[config.mk]
export PLATFORM = ihp-sg13g2
export DESIGN_NAME = ss_adc_ctrl
export DESIGN_NICKNAME = d
export VERILOG_FILES = /design/src/rtl/ss_adc_pkg.sv /design/src/rtl/ss_adc_ctrl_cmp_sync.sv /design/src/rtl/ss_adc_ctrl.sv
export SDC_FILE = /design/constraint.sdc
export NUM_CORES = 1
export LEC_CHECK = 0
export BUFFER_PORTS_ARGS = -buffer_cell sg13g2_buf_2
export CORE_AREA = 17 17 80 83
export DETAILED_ROUTE_END_ITERATION = 10
export DIE_AREA = 0 0 97 100
export GPL_TIMING_DRIVEN = 0
export PLACE_DENSITY = 0.81
export SLEW_MARGIN = 20
export SYNTH_ARGS = -nofsm -noshare
export SYNTH_HDL_FRONTEND = slang
export SYNTH_SLANG_ARGS = --single-unit
[constraint.sdc]
create_clock -name clk -period 1.8 [get_ports clk]
set_clock_uncertainty 0.1 [all_clocks]
set_input_delay 0.18 -clock clk [delete_from_list [all_inputs] [get_ports clk]]
set_output_delay 0.18 -clock clk [all_outputs]
set_load 0.02 [all_outputs]
[src/rtl/ss_adc_pkg.sv]
// Shared definitions for the single-slope ADC conversion sequencer.
// Holds the FSM state encoding and the comparator synchronizer depth.
package ss_adc_pkg;

   typedef enum logic [2:0] {
      IDLE    = 3'd0,
      CLEAR   = 3'd1,
      SAMPLE  = 3'd2,
      RAMP    = 3'd3,
      CAPTURE = 3'd4
   } adc_state_e;

   localparam int CMP_SYNC_STAGES = 2;

endpackage

[src/rtl/ss_adc_ctrl_cmp_sync.sv]
// Multi-flop synchronizer for the asynchronous comparator output.
// Resets to 0 so a stale comparator level cannot trip a fresh conversion.
module cmp_sync
   import ss_adc_pkg::*;
#(
   parameter int STAGES = CMP_SYNC_STAGES
) (
   input  logic clk,
   input  logic rst,
   input  logic d_i,
   output logic q_o
);

   logic [STAGES-1:0] sync_q;

   generate
      for (genvar gi = 0; gi < STAGES; gi++) begin : g_stage
         if (gi == 0) begin : g_first
            always_ff @(posedge clk or posedge rst) begin
               if (rst) sync_q[gi] <= 1'b0;
               else     sync_q[gi] <= d_i;
            end
         end else begin : g_next
            always_ff @(posedge clk or posedge rst) begin
               if (rst) sync_q[gi] <= 1'b0;
               else     sync_q[gi] <= sync_q[gi-1];
            end
         end
      end
   endgenerate

   assign q_o = sync_q[STAGES-1];

endmodule

[src/rtl/ss_adc_ctrl.sv]
// Single-slope ADC sequencer: clear, sample, ramp, capture on each start.
// Define SS_ADC_CTRL_CMP_SYNC_EN to synchronize cmp and compensate the result.
module ss_adc_ctrl
   import ss_adc_pkg::*;
#(
   parameter int WIDTH         = 8,
   parameter int SAMPLE_CYCLES = 4
) (
   input  logic             clk,
   input  logic             rst,
   input  logic             start,
   input  logic             cmp,
   input  logic [WIDTH-1:0] count,
   input  logic             cnt_ovf,
   output logic             cnt_rst,
   output logic             cnt_en,
   output logic             sample_en,
   output logic             ramp_en,
   output logic             busy,
   output logic             done,
   output logic [WIDTH-1:0] result,
   output logic             ovf
);

   localparam logic [7:0] SAMPLE_LOAD = 8'(SAMPLE_CYCLES - 1);

   adc_state_e       state_q, state_d;
   logic [7:0]       samp_q, samp_d;
   logic [WIDTH-1:0] result_q, result_d;
   logic             ovf_q, ovf_d;
   logic             cnt_rst_q, cnt_en_q, sample_en_q, ramp_en_q, busy_q, done_q;
   logic             cmp_s;
   logic [WIDTH-1:0] cap_val;

`ifdef SS_ADC_CTRL_CMP_SYNC_EN
   localparam logic [WIDTH-1:0] CMP_LAG = WIDTH'(CMP_SYNC_STAGES);

   cmp_sync #(.STAGES(CMP_SYNC_STAGES)) u_cmp_sync (
      .clk (clk),
      .rst (rst),
      .d_i (cmp),
      .q_o (cmp_s)
   );

   // The counter has run on for the synchronizer latency; take it back out.
   assign cap_val = (count >= CMP_LAG) ? (count - CMP_LAG) : '0;
`else
   assign cmp_s   = cmp;
   assign cap_val = count;
`endif

   always_comb begin
      state_d  = state_q;
      samp_d   = samp_q;
      result_d = result_q;
      ovf_d    = ovf_q;
      case (state_q)
         IDLE: begin
            if (start) state_d = CLEAR;
         end
         CLEAR: begin
            samp_d  = SAMPLE_LOAD;
            state_d = SAMPLE;
         end
         SAMPLE: begin
            if (samp_q == 8'd0) state_d = RAMP;
            else                samp_d  = samp_q - 8'd1;
         end
         RAMP: begin
            // Overflow takes priority so a wrapped count is never reported.
            if (cnt_ovf) begin
               result_d = '1;
               ovf_d    = 1'b1;
               state_d  = CAPTURE;
            end else if (cmp_s) begin
               result_d = cap_val;
               ovf_d    = 1'b0;
               state_d  = CAPTURE;
            end
         end
         CAPTURE: state_d = IDLE;
         default: state_d = IDLE;
      endcase
   end

   always_ff @(posedge clk or posedge rst) begin
      if (rst) begin
         state_q     <= IDLE;
         samp_q      <= 8'd0;
         result_q    <= '0;
         ovf_q       <= 1'b0;
         cnt_rst_q   <= 1'b0;
         cnt_en_q    <= 1'b0;
         sample_en_q <= 1'b0;
         ramp_en_q   <= 1'b0;
         busy_q      <= 1'b0;
         done_q      <= 1'b0;
      end else begin
         state_q     <= state_d;
         samp_q      <= samp_d;
         result_q    <= result_d;
         ovf_q       <= ovf_d;
         // Output flops decode the next state so they line up with state_q.
         cnt_rst_q   <= (state_d == CLEAR);
         cnt_en_q    <= (state_d == RAMP);
         sample_en_q <= (state_d == SAMPLE);
         ramp_en_q   <= (state_d == RAMP);
         busy_q      <= (state_d != IDLE);
         done_q      <= (state_d == CAPTURE);
      end
   end

   assign cnt_rst   = cnt_rst_q;
   assign cnt_en    = cnt_en_q;
   assign sample_en = sample_en_q;
   assign ramp_en   = ramp_en_q;
   assign busy      = busy_q;
   assign done      = done_q;
   assign result    = result_q;
   assign ovf       = ovf_q;

endmodule

==> flow_summary.toml <==
[outcome]
outcome = "finished, final reports clean"

[grt]
antenna_found_initial = 0
first_global_vias = 948
overflow = 0
maximum_number_of_pins_on_one_net_before_global_route_repair = 9
grt_use_total = 0.0556
first_pass_grt_wire_length_um = 5590

[pwr]
leakage_nw = 100
power-per-cell-area_nw_per_um2 = 764
design_power_total_mw = 1.78
power.ir.vdd_worst_v = 0.00598

[routing]
dr.pass1.iters = 4
final_antenna_net_count = 0
total_via_count_in_the_routed_design = 911
detail_route.wirelength_um = 3560
route.detailed.vias_per_inst = 5.80
detail_route.drc_violations = 0
detailedRoute.firstIterationViolations = 72
post_drt_wl_per_cell_um = 22.7

[sta]
unrepaired_setup_endpoints_after_global_routing = "false"
hold_slack_ns = 0.0650
slew_headroom = 0.900
slew_violations = 0
final.period_utilization = 0.724
timing.final.ws_setup_ns = 0.496
fin_setup_tns_ns = 0
drv_fanout = 0
fin_crit_ns = 1.30
timing_hold_violations_final = 0
clock.fmax_mhz = 767
final-setup-viol-count = 0
timing_worst_slew_pin_value_ns = 0.251

[cts]
clk_root_buffer_cell = "sg13g2_buf_2"
htreeDepth = 2
cts_max_path_buffers = 2
clk_latency_ns = 0.20
cts.sinks = 24
cts_setup_buffers = 0
hold_fix_buffers_cts = 0
cts_buffers = 5
tritoncts = "done"
post_cts_resize_count = 0
path_clk_slew_ns = 0.06

[critical_path]
timing.critical_path.cells = "buf_1 > buf_1 > nor2_1 > nand4_1 > or3_1 > o21ai_1"
critPathBufInv = 2
crit_type = "register to register"
timing.critical_path.arrival_ns = 1.27
setup.worst_path.end_class = "register"
cpPeakStageDelay_ns = 0.25
critPathMaxFanout = 8
cpLargestDelayFamily = "simple AND/OR/NAND/NOR gates"
critPathLaunchType = "register"
r2r_cells = 6
critical_path_cell_count = 6
cp_common_cell = "sg13g2_buf_1"
crit_slowest_cell = "sg13g2_nand4_1"
required_ns = 1.77

[synth]
postSynthNetCount = 131
syn_area_um2 = 1990
yosysWarnings = 1
synthesis.instances = 118
yosysSeqAreaShare = 0.591
yosys_register_bits = 24
syn_area_per_cell_um2 = 16.9
yosysUniqueCellTypes = 22

[floorplanning]
floorplan.die.height_um = 100
top_level_ports = 28
tap-cell-count = 0
row_count = 16
fp.dieW_um = 97
fp.coreArea_um2 = 3770
initial_core_util = 0.527
design.die.area_um2 = 9700

[placement]
detailedPlace.worstSlack_ns = 0.384
post_dp_cell_area_um2 = 2280
routabilityCongestion = 0.512
dp_hpwl_um = 2870
number_of_buffers_inserted_by_port_buffering = 26

[hold_path]
min-delay-path-class = "input port to register"
hold_path_depth = 3

[final_layout]
num-fill-cells = 211
post_route_cells_drive_above_1_share = 0.223
nNetsFinal = 172
syn2layout_area_growth_pct = 17.1
antennaDiodeCount = 0
layout.cell_area.non_filler_um2 = 2330

[run]
drv_cap = 0
power breakdown:
| group | internal (mW) | switching (mW) |
|---|---|---|
| clock | 0.0556 | 0.102 |
| sequential | 0.990 | 0.0700 |
| combinational | 0.223 | 0.339 |
metrics by stage:
| stage | instances | util |
|---|---|---|
| 3_3_place_gp | 144 | 0.589 |
| 3_5_place_dp | 152 | 0.605 |
| 5_1_grt | 157 | 0.617 |
| 2_1_floorplan | 118 | - |
| 4_1_cts | 157 | 0.617 |
| 6_report | 157 | 0.617 |
Yosys cell counts:
library cell | count | area share
sg13g2_nor2_2 | 1 | 0.0055
sg13g2_dfrbpq_1 | 24 | 0.59
sg13g2_nand4_1 | 2 | 0.011
sg13g2_nor3_1 | 1 | 0.0046
sg13g2_buf_2 | 2 | 0.0091
sg13g2_inv_1 | 15 | 0.041
sg13g2_and3_1 | 1 | 0.0064
sg13g2_or3_1 | 1 | 0.0064
sg13g2_o21ai_1 | 27 | 0.12
sg13g2_nor4_2 | 1 | 0.011
sg13g2_nor2b_1 | 1 | 0.0046
sg13g2_and2_1 | 2 | 0.0091
sg13g2_nor2_1 | 8 | 0.029
sg13g2_nand2b_1 | 3 | 0.014
sg13g2_nor4_1 | 3 | 0.016
sg13g2_buf_1 | 4 | 0.015
sg13g2_nand2_1 | 8 | 0.029
sg13g2_a21oi_1 | 1 | 0.0046
sg13g2_or2_1 | 1 | 0.0046
sg13g2_nand3b_1 | 4 | 0.026
sg13g2_a22oi_1 | 3 | 0.016
sg13g2_nand3_1 | 5 | 0.023
flip-flops by register name (all words and copies together) (netlist names):
| signal | count |
|---|---|
| busy | 1 |
| cnt_rst | 1 |
| done | 1 |
| ovf | 1 |
| ramp_en | 1 |
| result | 8 |
| samp_q | 8 |
| sample_en | 1 |
| state_q | 2 |
cell type report:
cell class,instances,area [um^2],share of cell area
multi-input cells,73,684,0.294
repair buffers,34,294,0.126
clock buffers,5,45.4,0.0195
plain buffers,6,47.2,0.0203
flip-flops and latches,24,1180,0.505
inverters,15,81.6,0.0351
metal layers:
metal   vias to the layer above  wire length (um)  track usage
Metal5                        -                 0            0
Metal4                        0                60            0
Metal1                      496                 -            -
Metal2                      405              2100        0.157
Metal3                       10              1400       0.0779
cell families after synthesis:
family	Yosys count	synth area share
AOI/OAI and AO/OA	31	0.144
DFF	24	0.591
and+or+nand+nor	42	0.200
buffers and inverters	21	0.0648
path summary, 6_finish.rpt:
path                        from         end  slack, ns
setup / recovery            done  state_q[0]       0.50
hold / removal             start     cnt_rst       0.07
setup reg to reg            done  state_q[0]       0.50
hold reg to reg              ovf         ovf       0.20
max in group asynchronous    rst   samp_q[6]       1.21
min in group asynchronous    rst   result[0]       0.34
tightest hold or removal path, stage by stage:
cell,delay [ns]
sg13g2_buf_2,0.06
sg13g2_inv_1,0.05
sg13g2_nor4_1,0.04
layout by cell type (no fill, tap or decap):
cell type        Yosys  routed
sg13g2_nand2b_1      3       3
sg13g2_nor2b_1       1       1
sg13g2_nor2_2        1       1
sg13g2_nand3_1       5       5
sg13g2_nand4_1       2       2
sg13g2_or3_1         1       1
sg13g2_nor4_1        3       3
sg13g2_or2_1         1       1
sg13g2_inv_1        15      15
sg13g2_a22oi_1       3       3
sg13g2_buf_1         4      12
sg13g2_nor3_1        1       1
sg13g2_nand2_1       8       8
sg13g2_and3_1        1       1
sg13g2_nand3b_1      4       4
sg13g2_nor2_1        8       8
sg13g2_and2_1        2       2
sg13g2_a21oi_1       1       1
sg13g2_nor4_2        1       1
sg13g2_dfrbpq_1     24      24
sg13g2_buf_2         2      33
sg13g2_o21ai_1      27      27
No activity file was read; power rests on OpenSTA's default activity.
